===== src/rtl/skt5_pkg.sv =====
// Shared definitions for the registered ripple-carry adder: default width,
// the result-flag bundle and its reset value.
package skt5_pkg;

    localparam int DEFAULT_WIDTH = 4;

    typedef struct packed {
        logic cout;
        logic zero;
        logic ovf;
    } flags_t;

    // An all-zero sum after reset, so the zero flag starts asserted.
    localparam flags_t FLAGS_RESET = '{cout: 1'b0, zero: 1'b1, ovf: 1'b0};

endpackage


===== src/rtl/skt5_reg_adder_full_adder_cell.sv =====
// One-bit full adder; the top chains WIDTH of these into a ripple-carry adder.
module full_adder_cell (
    input  logic a,
    input  logic b,
    input  logic ci,
    output logic s,
    output logic co
);

    assign s  = a ^ b ^ ci;
    assign co = (a & b) | (ci & (a ^ b));

endmodule


===== src/rtl/skt5_reg_adder.sv =====
// Registered ripple-carry adder {cout, s} = a + b + cin with zero and signed
// overflow flags and a one-cycle valid strobe.
module skt5_reg_adder
    import skt5_pkg::*;
#(
    parameter int WIDTH = DEFAULT_WIDTH
) (
    input  logic             clk,
    input  logic             rst_n,
    input  logic             in_valid,
    input  logic [WIDTH-1:0] a,
    input  logic [WIDTH-1:0] b,
    input  logic             cin,
    output logic [WIDTH-1:0] s,
    output logic             cout,
    output logic             zero,
    output logic             ovf,
    output logic             out_valid
);

    logic [WIDTH:0]   carry;
    logic [WIDTH-1:0] sum_next;
    flags_t           flags_next;

    logic [WIDTH-1:0] s_reg;
    flags_t           flags_reg;
    logic             out_valid_reg;

    assign carry[0] = cin;

    generate
        for (genvar gi = 0; gi < WIDTH; gi++) begin : g_chain
            full_adder_cell u_cell (
                .a  (a[gi]),
                .b  (b[gi]),
                .ci (carry[gi]),
                .s  (sum_next[gi]),
                .co (carry[gi+1])
            );
        end
    endgenerate

    // Signed overflow: carry into the MSB differs from carry out of it.
    always_comb begin
        flags_next      = FLAGS_RESET;
        flags_next.cout = carry[WIDTH];
        flags_next.zero = (sum_next == '0);
        flags_next.ovf  = carry[WIDTH] ^ carry[WIDTH-1];
    end

    always_ff @(posedge clk or negedge rst_n) begin
        if (!rst_n) begin
            s_reg         <= '0;
            flags_reg     <= FLAGS_RESET;
            out_valid_reg <= 1'b0;
        end else begin
            out_valid_reg <= in_valid;
            if (in_valid) begin
                s_reg     <= sum_next;
                flags_reg <= flags_next;
            end
        end
    end

    assign s         = s_reg;
    assign cout      = flags_reg.cout;
    assign zero      = flags_reg.zero;
    assign ovf       = flags_reg.ovf;
    assign out_valid = out_valid_reg;

endmodule


===== config.mk =====
export PLATFORM = asap7
export DESIGN_NAME = skt5_reg_adder
export DESIGN_NICKNAME = d
export VERILOG_FILES = /design/src/rtl/skt5_pkg.sv /design/src/rtl/skt5_reg_adder_full_adder_cell.sv /design/src/rtl/skt5_reg_adder.sv
export SDC_FILE = /design/constraint.sdc
export NUM_CORES = 1
export LEC_CHECK = 0
export BUFFER_PORTS_ARGS = -buffer_cell BUFx2_ASAP7_75t_R
export CORE_AREA = 1 1 5.1 5.3
export CORNER = BC
export CTS_CLUSTER_DIAMETER = 8
export DETAILED_ROUTE_END_ITERATION = 8
export DIE_AREA = 0 0 6.1 6.3
export PLACE_DENSITY = 0.74
export SLEW_MARGIN = 20
export SYNTH_ARGS = -nofsm -noshare
export SYNTH_HDL_FRONTEND = slang
export SYNTH_HIERARCHICAL = 1
export SYNTH_MINIMUM_KEEP_SIZE = 0
export SYNTH_SLANG_ARGS = --single-unit

===== constraint.sdc =====
# times in ps, capacitances in fF
create_clock -name clk -period 330 [get_ports clk]
set_clock_uncertainty 5 [all_clocks]
set_input_delay 66 -clock clk [delete_from_list [all_inputs] [get_ports clk]]
set_output_delay 66 -clock clk [all_outputs]
set_load 10 [all_outputs]

==> flow_summary.ini, run 1 <==
[status]
status = finished clean

[synth]
netlist_area_um2 = 6.56
ys.flop_type = DFFASRHQNx1
synthDistinctLibCells = 14
ys_top_cells_by_area = DFFASRHQNx1 (46%), FAx1 (12%), INVx3 (8.9%)
syn_inst = 46
async_flop_share_pct = 100
yosysWarningCount = 36
synth_common_cells = DFFASRHQNx1 (8), INVx1 (8), INVx3 (8)
synth_seq_cells = 8
ys_seq_area_share_pct = 46.2
synth_top_cell_by_area = DFFASRHQNx1
yosysTopAreaCellShare_pct = 46.2
avgSynthCellArea_um2 = 0.143

[power]
combPwrFrac_pct = 47.4
total_power_mw = 0.119
irDropWorstVdd_mv = 2.95
pwr_density_cell_nw_per_um2 = 12900
p_int_mw = 0.0683
seqPwrFrac_pct = 32.7
clkPwrFrac_pct = 19.9
p_leak_nw = 4.23
p_sw_mw = 0.0502
swShare_pct = 42.4

[final_layout]
num_antenna_cells = 0
layout-drive-gt1-share_pct = 51.4
final_nets = 92
syn2layout_area_growth_pct = 40.2
largest_register_ff_count = 4
final_area_um2 = 9.20

[sta]
fmax_ghz = 3.95
min_period_ps = 253
finalSetupTns_ps = 0
relSlewSlack_pct = 85.2
drv_slew = 0
timing.final.crit_share_pct = 76.7
hold_viol = 0
setup_viol = 0
grt_setup_unrepaired = no
tightest_slew_ps = 47.4

[clock_network]
clkTransAtPathRegs_ps = 11
max-clock-path-buffers = 2
postCtsSetupBuffers = 0
cts.sinks = 8
cts_hold_buf = 0
post_cts_resized = 0
cts_tree = done
cts_inserted_buffers = 3
h-tree-depth = 1
clock_latency_ps = 27
cts_root_buffer = BUFx2

[worst_setup_path]
critPathBufInv = 5
crit_path_max_fanout = 2
crit_start = b[0]
critical_path.cell_chain = BUFx2, FAx1, INVx3, FAx1, INVx3, FAx1, INVx3, FAx1, INVx3, OR5x1, OAI21x1
critical_path_class = input port to register
crit_end = zero
cp_data_required_time_ps = 338
max_stage_delay_ps = 43
worstPathArrival_ps = 261
startpoint_type = input port
end_kind = register
crit_slowest_cell = FAx1
r2r_slack_ps = 242
reg2reg_depth = 2
reg2reg_from = s[0]
cp.depth = 11
critPathTopFamily = adder cells
r2r_end = s[0]

[route]
drcViolationCount = 0
vias = 425
viasPerCell = 4.09
wire_per_inst_um = 0.865
drt_first_iter_violations = 12
ant_nets = 0
drtPass1Iterations = 2
wirelength_um = 90

[floorplan]
die_h_um = 6.30
die_x_um = 6.10
core_area_um2 = 16.4
start_util_pct = 40.0
fp-row-count = 15
boundaryPins = 20
die-area_um2 = 38.4

[global_route]
grt_use_m2_pct = 6.27
grt_pass1_vias = 425
grt_first_pass_wirelength_um = 168
busiest_layer = M3
grtUsagem3_pct = 6.35
grt_use_total_pct = 3.61
grt_max_degree = 10
overflow = 0
grt_util_m4_pct = 2.18

[place]
dp_hpwl_um = 89.2
place_congestion = 0.460
post_dp_cell_area_um2 = 8.98
io_buffers = 19

[job]
maxCapViolCount = 0

[worst_hold_path]
hold_class = input port to async pin
-- stage by stage --
stage	hold slack [ps]	utilization (%)	std cells	setup slack, ps
after floorplan	31.9	-	53	68.2
after global placement	33.3	54.8	101	48.4
after detailed placement	33.4	54.8	101	47.1
after CTS	30.1	56.1	104	75.0
after global routing	28.8	56.1	104	68.2
final	29.6	56.1	104	76.9
-- routing by layer --
layer  vias up  routed length, um
M7           -                  0
M6           0                  0
M5           0                  9
M4          10                 15
M3          29                 39
M2         217                 26
M1         169                  -
-- cell families (layout without fill, tap and decap cells) --
group	after synthesis	in the layout	synth area share, %
buf+inv	18	39	18.2
flops	8	8	46.2
compound gates	7	7	10.2
simple gates	7	7	9.78
fa+ha+maj	4	4	12.4
other cells	1	8	0.667
xor+xnor	1	1	2.44
-- cells in the final DEF (no fill, tap or decap), drive strengths merged --
cell type,netlist,routed
OR5,1,1
BUF,1,22
XNOR2,1,1
NAND2,2,2
AND2,4,4
OAI21,1,1
TIEHI,1,8
OA21,2,2
FA,4,4
AO21,4,4
DFFASRHQN,8,8
INV,17,17
-- area by class of cell --
| type | count | area (um^2) |
|---|---|---|
| Sequential cell | 8 | 3.03 |
| Clock buffer | 3 | 0.219 |
| Tie cell | 8 | 0.350 |
| Fill cell | 107 | 7.20 |
| Tap cell | 30 | 0.875 |
| Inverter | 17 | 1.05 |
| Multi-Input combinational cell | 19 | 2.29 |
| Timing Repair Buffer | 19 | 1.39 |
-- worst register-to-register path, stage by stage (launching register included) --
cell	delay [ps]
DFFASRHQNx1	44
NAND2x1	11
OA21x2	16
-- power groups by stage --
stage	Sequential [mW]	Clock [mW]	Combinational, mW
after global placement	0.0393	0	0.0563
after floorplan	0.0391	0	0.0448
after detailed placement	0.0394	0	0.0568
after CTS	0.0388	0.0238	0.0569
after global routing	0.0389	0.0253	0.0585
final	0.0387	0.0236	0.0562
-- how the worst min path moves through the flow --
| stage | start | to | slack (ps) |
|---|---|---|---|
| after global routing | rst_n | s[3] | 29 |
| after global placement | zero | zero | 33 |
| after CTS | rst_n | s[3] | 30 |
| after detailed placement | zero | zero | 33 |
| after floorplan | zero | zero | 32 |
| final | rst_n | s[3] | 30 |
No activity file was read; power rests on OpenSTA's default activity.
==> run 2: changes to the inputs <==
ABC_AREA = 1   (was not set)
PLACE_DENSITY = 0.76   (was 0.74)
clock period = 261 ps   (was 330 ps; I/O delays follow)
==> run 2 against run 1 <==
Effect of this change:
- cell area increased by 2.7%
- sequential power increased by 28%
- critical path depth increased by 1
- setup slack got worse by 44 ps
- register-to-register slack got worse by 67 ps
- worst hold slack got worse by 13 ps
- clock power increased by 27%
- synthesized cell count increased by 8.7%
- combinational power increased by 30%
- count of clock-buffer cells in the layout unchanged
- power increased by 29%
- final cell count increased by 3.8%
- critical path type unchanged
- largest cell class unchanged
- highest routed layer unchanged
==> flow_summary.ini, run 2 <==
[synth]
async_flop_share_pct = 100
netlist_area_um2 = 6.81
ys_seq_area_share_pct = 44.5
synth_seq_cells = 8
synthDistinctLibCells = 14
yosysWarningCount = 36
ys.flop_type = DFFASRHQNx1
yosysTopAreaCellShare_pct = 44.5
synth_most_common_cell = INVx1
syn_inst = 50
synth_common_cells = INVx1 (11), DFFASRHQNx1 (8), INVx3 (8)
synth_top_cell_by_area = DFFASRHQNx1
avgSynthCellArea_um2 = 0.136
ys_top_cells_by_area = DFFASRHQNx1 (45%), FAx1 (12%), INVx3 (8.6%)

[final_layout]
layout.cells.non_filler = 108
finish.utilization_pct = 57.6
layout_common_cells = BUFx2 (22), INVx1 (11), DFFASRHQNx1 (8), TIEHIx1 (8), INVx3 (8)
syn2layout_area_growth_pct = 38.8
layout-drive-gt1-share_pct = 43.6
final_common_cell = BUFx2
final_nets = 96
multiInputGateArea_um2 = 2.52
final_area_um2 = 9.45
fill_cells = 106
largest_register_ff_count = 4
num_antenna_cells = 0
seqCellArea_um2 = 3.03

[clock_network]
clock_latency_ps = 27
cts.sinks = 8
cts_hold_buf = 0
cts_inserted_buffers = 3
max-clock-path-buffers = 2
postCtsSetupBuffers = 0
post_cts_resized = 0
clkTransAtPathRegs_ps = 11
cts_tree = done
h-tree-depth = 1
cts_root_buffer = BUFx2

[floorplan]
core_area_um2 = 16.4
die_h_um = 6.30
fp-row-count = 15
start_util_pct = 41.5
die_x_um = 6.10
boundaryPins = 20
die-area_um2 = 38.4

[sta]
fmax_ghz = 4.38
min_period_ps = 228
relSlewSlack_pct = 85.3
drv_slew = 0
grt_setup_unrepaired = no
setup_viol = 0
hold_viol = 0
finalWorstSetupSlack_ps = 32.8
whs_ps = 17.0
finalSetupTns_ps = 0
tightest_slew_ps = 47.0
timing.final.crit_share_pct = 87.4

[worst_setup_path]
cp_data_required_time_ps = 269
cp.depth = 12
worstPathArrival_ps = 236
reg2reg_from = cout
end_kind = register
reg2reg_depth = 2
r2r_slack_ps = 175
max_stage_delay_ps = 43
critical_path_class = input port to register
critPathBufInv = 5
r2r_end = cout
critical_path.cell_chain = BUFx2, FAx1, INVx3, FAx1, INVx3, FAx1, INVx3, FAx1, INVx3, NOR2x1, NAND2x1, OAI21x1
crit_slowest_cell = FAx1
critPathTopFamily = adder cells
crit_path_max_fanout = 2
startpoint_type = input port

[place]
placed_cells = 105
io_buffers = 19
dp_hpwl_um = 90.7
place_congestion = 0.476
post_dp_cell_area_um2 = 9.23
detailedPlace.worstSlack_ps = 4.33

[job]
maxCapViolCount = 0

[status]
status = finished clean

[global_route]
grt_max_degree = 13
grt_pass1_vias = 494
grt_first_pass_wirelength_um = 182
overflow = 0
grt_use_total_pct = 3.88

[route]
viasPerCell = 4.09
vias = 442
drtPass1Iterations = 3
wl_m3_um = 44
wirelength_m2_um = 29
ant_nets = 0
wl_m4_um = 17
drt_first_iter_violations = 1
wirelength_um = 98
drcViolationCount = 0
wire_per_inst_um = 0.907

[power]
irDropWorstVdd_mv = 3.73
pwr_density_cell_nw_per_um2 = 16100
p_leak_nw = 4.17
total_power_mw = 0.152

[worst_hold_path]
hold_class = input port to async pin
[run 2: power breakdown]
part / leakage, nW / switching, mW / internal, mW / total [mW]
clock: 0.130 / 0.0146 / 0.0154 / 0.0300
combinational: 3.11 / 0.0490 / 0.0240 / 0.0730
sequential: 0.923 / 0.00362 / 0.0459 / 0.0495
[run 2: worst register-to-register path, delay by kind of cell (launching register included)]
family / cells / stage delay, ps
DFF: 1 / 45
AOI/OAI and AO/OA: 1 / 13
and+or+nand+nor: 1 / 10
[run 2: area by class of cell]
| class | count | share of cell area (%) |
|---|---|---|
| flip-flops and latches | 8 | 32.1 |
| multi-input cells | 21 | 26.7 |
| repair buffers | 19 | 14.7 |
| inverters | 19 | 11.3 |
| well taps | 30 | 9.26 |
| tie cells | 8 | 3.70 |
| clock buffers | 3 | 2.31 |
[run 2: cell families (layout without fill, tap and decap cells)]
logic type | Yosys count | count (layout) | synth area share, %
AO/OA/AOI/OAI | 7 | 7 | 10.3
adder cells (fa/ha/maj) | 4 | 4 | 12.0
AND/OR/NAND/NOR | 9 | 9 | 12.4
XOR/XNOR | 1 | 1 | 2.36
other | 1 | 8 | 0.642
buffers and inverters | 20 | 41 | 17.8
flip-flops | 8 | 8 | 44.5
[run 2: how the worst max path moves through the flow]
| stage | from | endpoint | slack (ps) |
|---|---|---|---|
| after floorplan | b[0] | zero | 26 |
| after global placement | b[0] | zero | 5 |
| after global routing | b[0] | zero | 25 |
| final | b[0] | zero | 33 |
| after CTS | b[0] | zero | 32 |
| after detailed placement | b[0] | zero | 4 |
[run 2: metal layers]
layer	share of wire, %	global-route usage, %
M7	0	0
M6	0	0
M5	6.1	3.59
M4	17	2.87
M3	45	6.83
M2	30	6.17
==> run 3: changes to the inputs <==
==> constraint.sdc (replaced) <==
# times in ps, capacitances in fF
create_clock -name clk -period 261 [get_ports clk]
set_clock_uncertainty 5 [all_clocks]
set_input_delay 39.15 -clock clk [delete_from_list [all_inputs] [get_ports clk]]
set_output_delay 39.15 -clock clk [all_outputs]
set_load 10 [all_outputs]
==> run 3 against run 2 <==
Effect of this change:
- clock power about the same
- cell area unchanged
- combinational power about the same
- register-to-register slack barely moved
- worst hold slack worse by 13 ps
- utilization stayed put
- via count rose by 2.5%
- count of clock-buffer cells in the layout did not move
- fmax increased by 5.6%
- critical path depth did not move
- sequential cell count unchanged
==> flow_summary.ini, run 3 (same netlist as run 2, synthesis figures left out) <==
[worst_setup_path]
startpoint_type = input port
reg2reg_depth = 2
end_kind = register
cp_data_required_time_ps = 269
worstPathArrival_ps = 224
crit_path_max_fanout = 2
critical_path_class = input port to register
r2r_slack_ps = 175

[floorplan]
die_h_um = 6.30
start_util_pct = 41.5
die-area_um2 = 38.4
core_area_um2 = 16.4
boundaryPins = 20
die_x_um = 6.10
fp-row-count = 15

[status]
status = finished clean

[final_layout]
layout_common_cells = BUFx2 (22), INVx1 (11), DFFASRHQNx1 (8), TIEHIx1 (8), INVx3 (8)
finish.utilization_pct = 57.6
layout-drive-gt1-share_pct = 43.6
final_common_cell = BUFx2
syn2layout_area_growth_pct = 38.8
largest_register_ff_count = 4
final_nets = 96
fill_cells = 116
num_antenna_cells = 0

[route]
wl_m3_um = 44
ant_nets = 0
wirelength_um = 103
wirelength_m2_um = 32
drcViolationCount = 0
drt_first_iter_violations = 1
viasPerCell = 4.19
drtPass1Iterations = 2
wire_per_inst_um = 0.954
vias = 453
wl_m4_um = 17

[sta]
finalSetupTns_ps = 0
hold_viol = 0
tightest_slew_ps = 48.2
whs_ps = 3.68
timing.final.crit_share_pct = 82.8
fmax_ghz = 4.63
grt_setup_unrepaired = no
relSlewSlack_pct = 84.9
drv_slew = 0
setup_viol = 0
min_period_ps = 216

[clock_network]
clock_latency_ps = 27
cts_tree = done
max-clock-path-buffers = 2
cts_hold_buf = 0
post_cts_resized = 0
h-tree-depth = 1
cts_root_buffer = BUFx2
cts_inserted_buffers = 3
postCtsSetupBuffers = 0
cts.sinks = 8
clkTransAtPathRegs_ps = 11

[job]
maxCapViolCount = 0

[global_route]
grt_max_degree = 13
grt_use_total_pct = 4.02
grt_pass1_vias = 499
grt_first_pass_wirelength_um = 188
overflow = 0

[place]
place_congestion = 0.477
dp_hpwl_um = 94
io_buffers = 19

[power]
p_leak_nw = 4.17
pwr_density_cell_nw_per_um2 = 16200
irDropWorstVdd_mv = 3.29

[worst_hold_path]
hold_class = input port to async pin
run 3: cell counts in the layout (fill, tap and decap cells not counted):
Identical to the previous run, type by type.
run 3: power by group:
part | total [mW] | leakage (nW) | internal (mW) | switching (mW)
Sequential | 0.0495 | 0.923 | 0.0459 | 0.00364
Clock | 0.0303 | 0.130 | 0.0154 | 0.0150
Combinational | 0.0731 | 3.11 | 0.0240 | 0.0492
run 3: worst paths after layout:
check / startpoint / endpoint
max: b[0] / zero
min: rst_n / ovf
max reg2reg: cout / cout
min reg2reg: s[1] / s[1]
max in group asynchronous: rst_n / zero
min in group clk: in_valid / out_valid
run 3: routing by layer:
layer	GRT usage [%]	vias up	share of wire, %
M7	0	-	0
M6	0	0	0
M5	3.81	0	7.8
M4	2.75	8	17
M3	7.00	31	43
M2	6.58	238	31
M1	-	176	-
run 3: per-stage QoR:
stage / area [um^2] / cells / worst slack, ps / total power, mW
3_5_place_dp: 9.23 / 105 / 15.1 / 0.124
5_1_grt: 9.45 / 108 / 34.7 / 0.158
2_1_floorplan: 7.12 / 57 / 38.6 / 0.108
3_3_place_gp: 9.23 / 105 / 19.4 / 0.123
6_report: 9.45 / 108 / 44.9 / 0.153
4_1_cts: 9.45 / 108 / 43.6 / 0.154
run 3: final cells by class:
class                           instances  area (um^2)  area share [%]
Clock buffer                            3        0.219            2.31
Inverter                               19         1.06            11.3
Multi-Input combinational cell         21         2.52            26.7
Tie cell                                8        0.350            3.70
Tap cell                               30        0.875            9.26
Timing Repair Buffer                   19         1.39            14.7
Sequential cell                         8         3.03            32.1
run 3: worst max-delay path: stages:
cell     delay, ps
BUFx2           13
FAx1            23
INVx3            8
FAx1            23
INVx3            8
FAx1            22
INVx3           10
FAx1            44
INVx3            9
NOR2x1           9
NAND2x1          8
OAI21x1          8
